$ cat config.mk
export PLATFORM = ihp-sg13g2
export DESIGN_NAME = shift_mul_ctrl
export DESIGN_NICKNAME = d
export VERILOG_FILES = /design/src/rtl/shift_mul_ctrl_pkg.sv /design/src/rtl/shift_mul_ctrl_fsm.sv /design/src/rtl/shift_mul_ctrl.sv
export SDC_FILE = /design/constraint.sdc
export NUM_CORES = 1
export LEC_CHECK = 0
export ABC_AREA = 1
export ABC_CLOCK_PERIOD_IN_PS = 2400
export BUFFER_PORTS_ARGS = -buffer_cell sg13g2_buf_2
export CORE_ASPECT_RATIO = 1.25
export CORE_MARGIN = 20
export CORE_UTILIZATION = 55
export DETAILED_ROUTE_END_ITERATION = 10
export PLACE_DENSITY = 0.81
export SLEW_MARGIN = 0
export SYNTH_ARGS = -nofsm -noshare
export SYNTH_HDL_FRONTEND = slang
export SYNTH_SLANG_ARGS = --single-unit
$ cat constraint.sdc
create_clock -name clk -period 2.4 [get_ports clk]
set_input_delay 0.36 -clock clk [delete_from_list [all_inputs] [get_ports clk]]
set_output_delay 0.36 -clock clk [all_outputs]
set_load 0.01 [all_outputs]
$ cat src/rtl/shift_mul_ctrl_pkg.sv
`default_nettype none
// ============================================================================
// Module   : shift_mul_ctrl_pkg
// Purpose  : State encodings and counter-width helper for the shift-add multiplier.
// Revision : 1.0 - initial release
// ============================================================================
package shift_mul_ctrl_pkg;

    localparam logic [1:0] ST_IDLE = 2'd0;
    localparam logic [1:0] ST_CALC = 2'd1;
    localparam logic [1:0] ST_DONE = 2'd2;

    // Counter must hold the value W itself, hence W+1 codes.
    function automatic int cnt_width_f(input int w);
        return $clog2(w + 1);
    endfunction

endpackage
`default_nettype wire

$ cat src/rtl/shift_mul_ctrl_fsm.sv
`default_nettype none
// ============================================================================
// Module   : mul_seq_fsm
// Purpose  : Sequencer for the shift-add multiplier: state, iteration count, strobes.
// Revision : 1.0 - initial release
// ============================================================================
module mul_seq_fsm
    import shift_mul_ctrl_pkg::*;
#(
    parameter int DATA_WIDTH = 16,
    parameter int CNT_WIDTH  = cnt_width_f(DATA_WIDTH)
) (
    input  logic clk,
    input  logic rst,
    input  logic start,
    input  logic abort,
    output logic busy,
    output logic done,
    output logic load,
    output logic step,
    output logic clear
);

    localparam logic [CNT_WIDTH-1:0] C_CNT_INIT = CNT_WIDTH'(DATA_WIDTH);
    localparam logic [CNT_WIDTH-1:0] C_CNT_ONE  = CNT_WIDTH'(1);

    logic [1:0]           r_state;
    logic [1:0]           w_next_state;
    logic [CNT_WIDTH-1:0] r_cnt;

    always_ff @(posedge clk) begin
        if (rst) begin
            r_state <= ST_IDLE;
        end else begin
            r_state <= w_next_state;
        end
    end

    always_ff @(posedge clk) begin
        if (rst) begin
            r_cnt <= '0;
        end else if (load) begin
            r_cnt <= C_CNT_INIT;
        end else if (clear) begin
            r_cnt <= '0;
        end else if (step) begin
            r_cnt <= r_cnt - C_CNT_ONE;
        end
    end

    always_comb begin
        w_next_state = r_state;
        case (r_state)
            ST_IDLE: w_next_state = start ? ST_CALC : ST_IDLE;
            ST_CALC: begin
                if (abort) begin
                    w_next_state = ST_IDLE;
                end else if (r_cnt == C_CNT_ONE) begin
                    w_next_state = ST_DONE;
                end else begin
                    w_next_state = ST_CALC;
                end
            end
            // DONE is a single-cycle state; a start here chains the next op.
            ST_DONE: w_next_state = start ? ST_CALC : ST_IDLE;
            default: w_next_state = ST_IDLE;
        endcase
    end

    always_comb begin
        busy  = (r_state == ST_CALC);
        done  = (r_state == ST_DONE);
        load  = ((r_state == ST_IDLE) || (r_state == ST_DONE)) && start;
        step  = (r_state == ST_CALC) && !abort;
        clear = (r_state == ST_CALC) && abort;
    end

endmodule
`default_nettype wire

$ cat src/rtl/shift_mul_ctrl.sv
`default_nettype none
// ============================================================================
// Module   : shift_mul_ctrl
// Purpose  : Sequential unsigned shift-add multiplier, one add-and-shift per clock.
// Revision : 1.0 - initial release
// ============================================================================
module shift_mul_ctrl
    import shift_mul_ctrl_pkg::*;
#(
    parameter int DATA_WIDTH = 16
) (
    input  logic                    clk,
    input  logic                    rst,
    input  logic                    start,
    input  logic                    abort,
    input  logic [DATA_WIDTH-1:0]   a,
    input  logic [DATA_WIDTH-1:0]   b,
    output logic                    busy,
    output logic                    done,
    output logic [2*DATA_WIDTH-1:0] product
);

    localparam int CNT_WIDTH = cnt_width_f(DATA_WIDTH);

    logic [DATA_WIDTH-1:0] r_m;
    logic [DATA_WIDTH-1:0] r_a;
    logic [DATA_WIDTH-1:0] r_q;
    logic                  r_c;
    logic [DATA_WIDTH:0]   w_sum;
    logic                  w_load;
    logic                  w_step;
    logic                  w_clear;

    mul_seq_fsm #(
        .DATA_WIDTH (DATA_WIDTH),
        .CNT_WIDTH  (CNT_WIDTH)
    ) u_fsm (
        .clk   (clk),
        .rst   (rst),
        .start (start),
        .abort (abort),
        .busy  (busy),
        .done  (done),
        .load  (w_load),
        .step  (w_step),
        .clear (w_clear)
    );

    // Carry is cleared on every shift, so {C,A} is the zero-extended accumulator.
    assign w_sum = {r_c, r_a} + (r_q[0] ? {1'b0, r_m} : '0);

    always_ff @(posedge clk) begin
        if (rst) begin
            r_m <= '0;
            r_a <= '0;
            r_q <= '0;
            r_c <= 1'b0;
        end else if (w_load) begin
            r_m <= a;
            r_a <= '0;
            r_q <= b;
            r_c <= 1'b0;
        end else if (w_clear) begin
            r_a <= '0;
            r_q <= '0;
            r_c <= 1'b0;
        end else if (w_step) begin
            r_a <= w_sum[DATA_WIDTH:1];
            r_q <= {w_sum[0], r_q[DATA_WIDTH-1:1]};
            r_c <= 1'b0;
        end
    end

    assign product = {r_a, r_q};

endmodule
`default_nettype wire

# == Word-level counts from Yosys, hierarchy flattened ==
# Index checks and enable logic that the tools add are counted.
# totals
reg_bits,55
out_inout_bits,34
wordCells,31
# op_classes
add_sub_neg,2
eq_ne,3
muxes,11
reduce_logical,9
# ops
operator,count
2-to-1 mux 16 bit,4
adder 16 x 16 -> 17 bit,1
2-to-1 mux 5 bit,3
equality test 5 x 1 -> 1 bit (second input constant),1
subtractor 5 x 1 -> 5 bit (second input constant),1
2-to-1 mux 2 bit,2
case mux 2 bit (2 select lines),1
logical AND 1 bit,3
nonzero test 3 bit,1
OR reduction 3 bit,1
equality test 2 x 1 -> 1 bit (second input constant),1
equality test 2 bit (second input constant),1
logical NOT 2 bit,1
OR reduction 2 bit,1
logical NOT 1 bit,1
logical OR 1 bit,1
2-to-1 mux 1 bit,1

# == Longest topological paths before layout ==
# Gate-level depths: netlist of the first run.
# depth
depth_word,5
depth_mapped,21
mapped_depth_nobuf,20

# == Hierarchy ==
# Synthesis of the first run repeated with hierarchy kept, for this count alone.
# unflattened
hier_cells,383
hier_area_um2,5511.6
# modules_own_cells
mod,instances,cells_per_inst,area_each_um2,seq_area_each_um2
shift_mul_ctrl,1,333,4816.7,2351.5
mul_seq_fsm,1,50,694.9,342.9

# == Worst setup path before layout of the first run ==
# Ideal clock, no wire load.
# synth_timing
kind,flip-flop to flip-flop
from,register r_q[0]
to,register r_a[14]
arrival_ps,1679
path_slack_ps,596
path_stages_with_launch,20
path_buffers,0
synth_period_minus_slack_ps,1804
cell_sequence,dfrbpq_1 > nand3_1 > o21ai_1 > nand2_2 > nand3_1 > nand3_1 > nand2_2 > nand2_2 > nand2_2 > nand3_1 > nand2_2 > nand3_1 > nand2_2 > nand3_1 > nand2_2 > nand3_1 > nand2_2 > nand3_1 > nand2_2 > a21oi_2
# synth_via
elab_chain_cells,2
# synth_lines
element,line,rtl
from (decl),shift_mul_ctrl.sv:27,logic [DATA_WIDTH-1:0] r_q;
from (signal assigned),shift_mul_ctrl.sv:69,"r_q <= {w_sum[0], r_q[DATA_WIDTH-1:1]};"
2-to-1 mux 16 bit,shift_mul_ctrl.sv:50,"assign w_sum = {r_c, r_a} + (r_q[0] ? {1'b0, r_m} : '0);"
adder 16 x 16 -> 17 bit,shift_mul_ctrl.sv:50,
to (signal assigned),shift_mul_ctrl.sv:68,r_a <= w_sum[DATA_WIDTH:1];
to (decl),shift_mul_ctrl.sv:26,logic [DATA_WIDTH-1:0] r_a;
# No other way between the ends.
# A chain may end at the register's enable or synchronous reset.

# == Final worst setup path of the first run ==
# Ends and elaborated chain as after synthesis.

==> run summary, run 1 <==
CP max stage cell: dfrbpq_1
die area: 0.0197 mm^2
Clk pwr share: 18.1%
worst setup margin: 326 ps
CP max stage delay: 250 ps
H-tree depth: 3
clk slew on worst S/H paths: 50 ps
Synth area leader: dfrbpq_1
Period minus WS final: 2070 ps
Switching Share: 17.9%
cell repeated most along the worst path: nand2_2
wire length of the first global-routing pass: 17,100 um
r2r setup slk: 330 ps
Synth Area per Inst: 14.4 um^2
top_reg_cell synth: dfrbpq_1
GRT overflow: 0
tap cells: 0
sequential area share after synthesis: 48.9%
Hold Vio Cnt, Final: 0
DRT iter0 DRCs: 177
initial antenna violation count: 0
vias in the first global route: 2,706
core area: 0.00945 mm^2
gr usage total: 7.77%
net switching power: 328 uW
clock tree buffer depth: 2
Area after DPL: 0.00652 mm^2
post-DP HPWL: 8880 um
average wire per standard cell: 20.9 um
PwrDens: 276 mW/mm^2
Slew HR: 86.5%
R2R Path End: r_a[14]
Post-route DRC: 0
max-fanout violation count: 0
Pleak: 0.205 uW
hold_sp: rst
n_diodes: 0
Startpoint Class: flop
setup violators final: 0
PortBufs: 69
post-synth cell types: 26
area grow syn2layout: 20.6%
setup_tns: 0 ps
top post-synthesis cells by area: dfrbpq_1 49%, o21ai_1 10%, a21oi_1 8.7%
Initial Utilization: 58.4%
Tcrit/Tclk final: 86.4%
Flop pwr share: 71.8%
Cells after Synth: 383
worst path arrival time: 2190 ps
Post-CTS Setup Bufs: 0
die height: 152 um
die width: 130 um
Yosys top cell area share: 48.9%
Hold Path Cell Cnt: 2
Syn. warnings: 1
CTS tree: built
Yosys reg bits: 55
# hold bufs at CTS: 0
final net count: 556
post_cts resized: 0
clock skew: 7.94 ps
first drt pass iteration count: 4
Crit Path Class: reg2reg
Clock Latency Late Sink: 240 ps
Synth Cell Area: 0.00552 mm^2
Worst-Margin Slew: 339 ps
family with the most delay on the worst path: simple AND/OR/NAND/NOR gates
Pint: 1510 uW
Comb power frac: 10.0%
maximum fanout along the worst path: 7
CP Capture Type: flop
fin area: 0.00665 mm^2
maximum clock frequency: 482 MHz
worst vdd ir: 5.35 mV
most frequent cell after synthesis: o21ai_1
HP Class: in2reg
FILL cells: 477
clk sink count: 55
DR vias: 2,778
most frequent cells after synthesis: 62 x o21ai_1, 55 x dfrbpq_1, 53 x a21oi_1, 52 x inv_1, 31 x nand2_1
R2R cell count: 20
Routed Antenna Nets: 0
share of layout cells above drive strength 1: 17.7%
crit path cell chain: buf_1, a21oi_1, o21ai_1, nand2_2, nand3_1, nand3_1, nand2_2, nand2_2, nand2_2, nand3_1, nand2_2, nand3_1, nand2_2, nand3_1, nand2_2, nand3_1, nand2_2, nand3_1, nand2_2, a21oi_2
Hold EP: u_fsm.r_state[0]
vias per cell: 5.35
cell row count: 28
pin count of the biggest net entering global routing: 9
outcome: complete, no violations
clk root buf: buf_4
global placer's final weighted congestion: 0.558
total routed wirelength: 10,900 um
number of I/O pins: 70
Final Slew Violations: 0
Reg-to-Reg Start: r_q[0]
Max Cap Violations: 0
RSZ-0062 raised after global routing: false
WP buf/inv: 1
Num CTS Buffers: 9
Worst Path Required: 2520 ps
Placement Setup Slack: 341 ps
-- per-stage QoR --
stage                     total power (uW)  util (%)  instances  hold slack, ps
after global placement                1510      69.0        509             277
after CTS                             1850      70.4        519             261
after detailed placement              1520      69.0        509             283
after floorplan                       1450         -        437             266
final                                 1830      70.4        519             278
after global routing                  1900      70.4        519             260
-- worst max path at each step --
stage / from / end / slack, ps / depth (start not counted)
floorplan: r_q[0] / r_a[14] / 600 / 19
global placement: r_q[0] / r_a[14] / 440 / 20
finish: r_q[0] / r_a[14] / 330 / 20
detailed placement: r_q[0] / r_a[14] / 340 / 20
global route: r_q[0] / r_a[13] / 70 / 21
CTS: r_q[0] / r_a[14] / 330 / 20
-- per-layer routing --
metal	track usage, %	up-vias	wire, um
Metal2	21.0	1188	6010
Metal4	0.0231	0	390
Metal1	-	1528	-
Metal5	0	-	0
Metal3	11.0	62	4470
-- kinds of logic (layout without fill, tap and decap cells) --
family | count (synthesis) | after routing | synth area share (%)
buf+inv | 70 | 152 | 8.29
compound gates | 129 | 129 | 22.0
simple gates | 119 | 119 | 18.4
other cells | 1 | 55 | 0.132
xor+xnor | 9 | 9 | 2.37
flops | 55 | 55 | 48.9
-- area by class of cell --
| type | count | area [um^2] | share of cell area [%] |
|---|---|---|---|
| Clock inverter | 1 | 5.44 | 0.0818 |
| Clock buffer | 9 | 131 | 1.96 |
| Tie cell | 55 | 399 | 6.00 |
| Sequential cell | 55 | 2690 | 40.5 |
| Inverter | 52 | 283 | 4.26 |
| Multi-Input combinational cell | 257 | 2360 | 35.4 |
| Timing Repair Buffer | 90 | 782 | 11.8 |
-- power by group through the flow --
stage	Combinational (uW)	Clock [uW]	Sequential, uW
final	184	333	1320
after global routing	206	380	1320
after floorplan	111	0	1330
after global placement	176	0	1330
after CTS	183	347	1320
after detailed placement	182	0	1340
-- sequential cells by signal (all words and copies together) (netlist names) --
| signal | count |
|---|---|
| r_q | 16 |
| u_fsm.r_state | 2 |
| r_a | 16 |
| u_fsm.r_cnt | 5 |
| r_m | 16 |
-- cell usage in the layout (no fill, tap or decap) --
| cell type | count |
|---|---|
| xor2_1 | 4 |
| a21oi_2 | 1 |
| a221oi_1 | 1 |
| nand3b_1 | 1 |
| a21oi_1 | 53 |
| or2_1 | 1 |
| nand2_2 | 11 |
| nand2b_1 | 12 |
| nand2_1 | 31 |
| xnor2_1 | 5 |
| buf_4 | 9 |
| buf_1 | 19 |
| inv_1 | 53 |
| nor2b_1 | 10 |
| buf_2 | 71 |
| tiehi | 55 |
| nand3_1 | 19 |
| a21o_1 | 5 |
| o21ai_1 | 62 |
| nor3_1 | 12 |
| a22oi_1 | 7 |
| and2_1 | 1 |
| dfrbpq_1 | 55 |
| nor2_1 | 20 |
| and3_1 | 1 |
No activity file was read; power rests on OpenSTA's default activity.
==> run 2, diff against run 1 <==
--- a/config.mk
+++ b/config.mk
@@ -8,12 +8,15 @@
 export ABC_AREA = 1
 export ABC_CLOCK_PERIOD_IN_PS = 2400
 export BUFFER_PORTS_ARGS = -buffer_cell sg13g2_buf_2
+export CELL_PAD_IN_SITES_DETAIL_PLACEMENT = 1
+export CELL_PAD_IN_SITES_GLOBAL_PLACEMENT = 2
 export CORE_ASPECT_RATIO = 1.25
 export CORE_MARGIN = 20
-export CORE_UTILIZATION = 55
+export CORE_UTILIZATION = 35
 export DETAILED_ROUTE_END_ITERATION = 10
-export PLACE_DENSITY = 0.81
+export PLACE_DENSITY_LB_ADDON = 0.1
 export SLEW_MARGIN = 0
 export SYNTH_ARGS = -nofsm -noshare
 export SYNTH_HDL_FRONTEND = slang
+export SYNTH_HIERARCHICAL = 1
 export SYNTH_SLANG_ARGS = --single-unit
==> run 2 against run 1 <==
Cell area increased by 0.74%. Cell count increased by 0.77%. Maximum frequency decreased by 1.9%. Clock power increased by 2%. Largest cell class unchanged. Largest power group unchanged.
==> run summary, run 2 <==
complex-gate fraction of the synthesized area: 23.0% (+1.0 points)
area grow syn2layout: 21.6%
pin count of the biggest net entering global routing: 9 (unchanged)
final net count: 560 (+0.72%)
Syn. warnings: 4 (+3)
Synth Area per Inst: 14.4 um^2 (about the same)
Clock Latency Late Sink: 240 ps (about the same)
die area: 0.0275 mm^2 (+39%)
Period minus WS final: 2110 ps (+40.8 ps)
Finished Core Util: 44.0% (-26 points)
clk slew on worst S/H paths: 50 ps (about the same)
Hold Vio Cnt, Final: 0 (unchanged)
first drt pass iteration count: 4 (unchanged)
post-synth cell types: 24 (-7.7%)
biggest regs: r_a: 16 flops, r_m: 16 flops, r_q: 16 flops
clock tree buffer depth: 2 (unchanged)
max-fanout violation count: 0 (unchanged)
Critical Path Source: r_q[0]
Post-route DRC: 0 (unchanged)
GRT overflow: 0 (unchanged)
Final Slew Violations: 0 (unchanged)
commonest non-fill, non-tap cell in the layout: buf_2
wire length on Metal4: 79 um (-80%)
Synth Cell Area: 0.00551 mm^2 (about the same)
die width: 152 um (+18%)
Max Cap Violations: 0 (unchanged)
post_cts resized: 0 (unchanged)
vias in the first global route: 3,085 (+14%)
Placement Setup Slack: 306 ps (-34.7 ps)
post-DP HPWL: 9970 um (+12%)
maximum clock frequency: 473 MHz (-1.9%)
wire length on Metal3: 5100 um (+14%)
PwrDens: 287 mW/mm^2 (+4.2%)
total routed wirelength: 12,100 um (+12%)
PortBufs: 69 (unchanged)
die height: 180 um (+19%)
worst hold margin: 276 ps (-1.67 ps)
HP Class: in2reg
cell row count: 36 (+29%)
most frequent cell after synthesis: a21oi_1
Post-CTS Setup Bufs: 0 (unchanged)
multiplexer area fraction after synthesis: 0% (unchanged)
most frequent cells after synthesis: 63 x a21oi_1, 57 x o21ai_1, 55 x dfrbpq_1, 43 x inv_1, 32 x nand2_1
xor-xnor portion of the synthesized cell area: 2.37% (about the same)
gr usage total: 6.17% (-1.6 points)
n_diodes: 0 (unchanged)
H-tree depth: 3 (unchanged)
setup_tns: 0 ps (unchanged)
Routed Antenna Nets: 0 (unchanged)
DRT iter0 DRCs: 104 (-41%)
Worst Path Required: 2520 ps (about the same)
share of layout cells above drive strength 1: 17.4% (-0.33 points)
clk root buf: buf_4
top_reg_cell synth: dfrbpq_1
largest family of logic cells by synthesized area: compound AO/OA/AOI/OAI gates
final non-filler cell total: 523 (+0.77%)
simple logic cell fraction of the synthesized area: 18.1% (-0.25 points)
average wire per standard cell: 23.2 um (+11%)
Yosys reg bits: 55 (unchanged)
vias per cell: 5.33 (-0.51%)
Startpoint Class: flop
setup violators final: 0 (unchanged)
Cells after Synth: 383 (unchanged)
Num CTS Buffers: 9 (unchanged)
hold_sp: rst
tap cells: 0 (unchanged)
global placer's final weighted congestion: 0.533 (-4.4%)
worst vdd ir: 2.47 mV (-54%)
core area: 0.0152 mm^2 (+61%)
Pleak: 0.504 uW (+150%)
outcome: complete, no violations
Crit Path Class: reg2reg
CTS tree: built
cell total after placement: 513 (+0.79%)
Worst-Margin Slew: 358 ps (+18.7 ps)
Synth area leader: dfrbpq_1
Metal2 wire length: 6950 um (+16%)
maximum fanout along the worst path: 8 (+1)
RSZ-0062 raised after global routing: false
worst path arrival time: 2240 ps (+50 ps)
CP Capture Type: flop
most frequent cells in the layout: 69 x buf_2, 63 x a21oi_1, 57 x o21ai_1
Reg-to-Reg Start: r_q[0]
worst setup margin: 285 ps (-40.8 ps)
number of I/O pins: 70 (unchanged)
sequential area share after synthesis: 48.9% (about the same)
# hold bufs at CTS: 0 (unchanged)
wire length of the first global-routing pass: 19,200 um (+12%)
Initial Utilization: 36.2% (-22 points)
Yosys top cell area share: 48.9% (about the same)
DR vias: 2,785 (+0.25%)
top post-synthesis cells by area: dfrbpq_1 49%, a21oi_1 10%, o21ai_1 9.4%
initial antenna violation count: 0 (unchanged)
clock skew: 5.20 ps (-2.74 ps)
clk sink count: 55 (unchanged)
Tcrit/Tclk final: 88.1% (+1.7 points)
Slew HR: 85.7% (-0.75 points)
run 2: final timing paths:
| path | to | slack (ps) | cells past startpoint |
|---|---|---|---|
| worst min register to register | u_fsm/r_cnt[2] | 320 | 2 |
| worst max-delay path | r_a[14] | 290 | 20 |
| worst max register to register | r_a[14] | 290 | 20 |
| worst min-delay path | u_fsm/r_state[1] | 280 | 2 |
run 2: critical path: stages (launching register included):
cell      delay (ps)
dfrbpq_1         260
nand3_1          180
o21ai_1          200
nand2_2           80
nand3_1           60
nand3_1          100
nand2_1           70
nand3_1          170
nand2_2           80
nand2_2           50
nand2_2           40
nand3_1           90
nand2_1           70
nand3_1          100
nand2_1           70
nand3_1          120
nand2_2           60
nand2_2           40
nand2_1           40
nand2_1           60
a21oi_2           60
run 2: per-stage QoR:
step                      instance area [um^2]  total power [uW]
after floorplan                           5900              1500
after global placement                    6560              1600
after detailed placement                  6560              1600
after CTS                                 6700              1950
after global routing                      6700              2010
final                                     6700              1920
run 2: area by class of cell:
cell class,count,area [um^2]
fill,1144,8520
tie,55,399
sequential,55,2690
clock buffer,9,131
inverter,44,245
multi-input combinational,262,2400
timing repair buffer,97,829
clock inverter,1,5.44
run 2: logic make-up (layout without fill, tap and decap cells):
logic type	after synthesis	count (layout)
flops	55	55
simple gates	117	117
buf+inv	64	151
xor+xnor	9	9
compound gates	136	136
other cells	2	55
run 2: metal layers:
layer	global-route usage, %	part of all wire [%]	vias to the layer above
Metal1	-	-	1559
Metal2	16.4	57	1214
Metal3	9.19	42	12
Metal4	0	0.65	0
Metal5	0	0	-
run 2: report_power, final:
group	total (uW)	switching (uW)	internal (uW)
logic	239	149	89.6
registers	1350	30.5	1320
clock network	340	200	140
total	1920	380	1540
==> run 3, diff against run 2 <==
--- a/config.mk
+++ b/config.mk
@@ -11,9 +11,9 @@
 export CELL_PAD_IN_SITES_DETAIL_PLACEMENT = 1
 export CELL_PAD_IN_SITES_GLOBAL_PLACEMENT = 2
 export CORE_ASPECT_RATIO = 1.25
-export CORE_MARGIN = 20
 export CORE_UTILIZATION = 35
 export DETAILED_ROUTE_END_ITERATION = 10
+export GPL_ROUTABILITY_DRIVEN = 0
 export PLACE_DENSITY_LB_ADDON = 0.1
 export SLEW_MARGIN = 0
 export SYNTH_ARGS = -nofsm -noshare
==> run 3 against run 2 <==
Non-clock buffer count is 1 higher. Wire length is 1.0% lower. Die area is 6.0% lower. Clock skew is 1.0 ps higher. Cell area is 0.11% higher. Register-to-register slack better by 20 ps. Via count is 2.1% higher. Global-route usage is 0.53 points higher. Critical path type unchanged. Highest routed layer unchanged.
==> run summary, run 3 (synthesis gave the netlist of run 2 again) <==
outcome: complete, no violations
worst vdd ir: 2.61 mV (+5.8%)
most frequent cells in the layout: 69 x buf_2, 63 x a21oi_1, 57 x o21ai_1
commonest non-fill, non-tap cell in the layout: buf_2
Final Slew Violations: 0 (unchanged)
Clock Latency Late Sink: 250 ps (about the same)
Switching Share: 19.5% (-0.19 points)
worst hold margin: 273 ps (-2.67 ps)
wire length on Metal4: 88 um (+11%)
wire length of the first global-routing pass: 19,500 um (+1.6%)
clk slew on worst S/H paths: 50 ps (about the same)
Metal2 wire length: 6870 um (-1.1%)
area grow syn2layout: 21.7%
Period minus WS final: 2100 ps (-15.3 ps)
vias in the first global route: 3,119 (+1.1%)
worst path arrival time: 2230 ps (about the same)
die area: 0.0258 mm^2 (-6.0%)
RSZ-0062 raised after global routing: false
Reg-to-Reg Start: r_q[0]
share of layout cells above drive strength 1: 17.4% (-0.033 points)
vias per cell: 5.43 (+1.9%)
net switching power: 375 uW (-1.2%)
cell row count: 36 (unchanged)
Crit Path Class: reg2reg
total routed wirelength: 12,000 um (-1.0%)
GRT overflow: 0 (unchanged)
clk sink count: 55 (unchanged)
Comb power frac: 12.3% (about the same)
setup_tns: 0 ps (unchanged)
clock tree buffer depth: 2 (unchanged)
DR vias: 2,844 (+2.1%)
Routed Antenna Nets: 0 (unchanged)
post-DP HPWL: 9780 um (-2.0%)
maximum clock frequency: 476 MHz (+0.73%)
CP Capture Type: flop
clk root buf: buf_4
Post-CTS Setup Bufs: 0 (unchanged)
Post-route DRC: 0 (unchanged)
Initial Utilization: 36.2% (unchanged)
biggest regs: r_a: 16 flops, r_m: 16 flops, r_q: 16 flops
tap cells: 0 (unchanged)
n_diodes: 0 (unchanged)
Hold Vio Cnt, Final: 0 (unchanged)
clock skew: 6.22 ps (+1.02 ps)
Slew HR: 87.0% (+1.3 points)
wire length on Metal3: 5050 um (-1.0%)
Design Power: 1920 uW (-0.24%)
first drt pass iteration count: 4 (unchanged)
Startpoint Class: flop
pin count of the biggest net entering global routing: 9 (unchanged)
Pleak: 0.506 uW (+0.34%)
final net count: 561 (+0.18%)
number of I/O pins: 70 (unchanged)
HP Class: in2reg
Flop pwr share: 70.1% (+0.2 points)
max-fanout violation count: 0 (unchanged)
Pint: 1540 uW (about the same)
# hold bufs at CTS: 0 (unchanged)
setup violators final: 0 (unchanged)
gr usage total: 6.71% (+0.53 points)
PwrDens: 286 mW/mm^2 (-0.35%)
Worst Path Required: 2530 ps (about the same)
average wire per standard cell: 22.9 um (-1.2%)
hold_sp: a[5]
Max Cap Violations: 0 (unchanged)
maximum fanout along the worst path: 8 (unchanged)
Clk pwr share: 17.5% (-0.2 points)
Num CTS Buffers: 9 (unchanged)
core area: 0.0152 mm^2 (unchanged)
initial antenna violation count: 0 (unchanged)
PortBufs: 69 (unchanged)
Critical Path Source: r_q[0]
H-tree depth: 3 (unchanged)
die width: 147 um (-3.3%)
die height: 175 um (-2.8%)
Worst-Margin Slew: 326 ps (-32.1 ps)
CTS tree: built
DRT iter0 DRCs: 71 (-32%)
post_cts resized: 0 (unchanged)
Tcrit/Tclk final: 87.5% (-0.64 points)
==> run 3: cell count changes in the layout (fill, tap and decap cells not counted), sizes merged <==
| cell | delta |
|---|---|
| buf | +1 |
==> run 3: path summary, 6_finish.rpt <==
kind                    endpoint  slack, ps  depth (start not counted)
hold / removal            r_m[5]        270                          3
setup reg to reg         r_a[14]        300                         20
hold reg to reg   u_fsm/r_cnt[2]        320                          2
setup / recovery         r_a[14]        300                         20
==> run 3: power by group through the flow <==
stage               Clock, uW  Sequential [uW]  Combinational [uW]
global placement            0             1360                 235
floorplan                   0             1360                 141
global route              390             1350                 271
finish                    337             1350                 237
detailed placement          0             1370                 238
CTS                       358             1350                 239
==> run 3: worst max-delay path: stages (launching register included) <==
cell and delay [ps]:
dfrbpq_1 260, nand3_1 180, o21ai_1 190, nand2_2 80, nand3_1 60, nand3_1 110, nand2_1 70, nand3_1 170
nand2_2 80, nand2_2 50, nand2_2 40, nand3_1 90, nand2_1 70, nand3_1 100, nand2_1 70, nand3_1 110
nand2_2 60, nand2_2 40, nand2_1 40, nand2_1 60, a21oi_2 60
==> run 3: area by class of cell <==
class	count	area [um^2]
clock buffers	9	131
inverters	44	245
clock inverters	1	5.44
repair buffers	98	836
tie cells	55	399
flip-flops and latches	55	2690
multi-input cells	262	2400
fillers	1151	8510
==> run 3: stage by stage <==
stage	area, um^2	setup slack, ps	utilization, %	cells
final	6710	300	44.1	524
after global routing	6710	9.71	44.1	524
after CTS	6700	281	44.0	523
after detailed placement	6560	309	43.1	513
after global placement	6560	433	43.1	513
after floorplan	5900	565	-	436
==> run 3: metal layers <==
layer / part of all wire, % / up-vias / global-route usage, %
Metal1: - / 1562 / -
Metal2: 57 / 1258 / 17.9
Metal3: 42 / 24 / 9.82
Metal4: 0.73 / 0 / 0
Metal5: 0 / - / 0
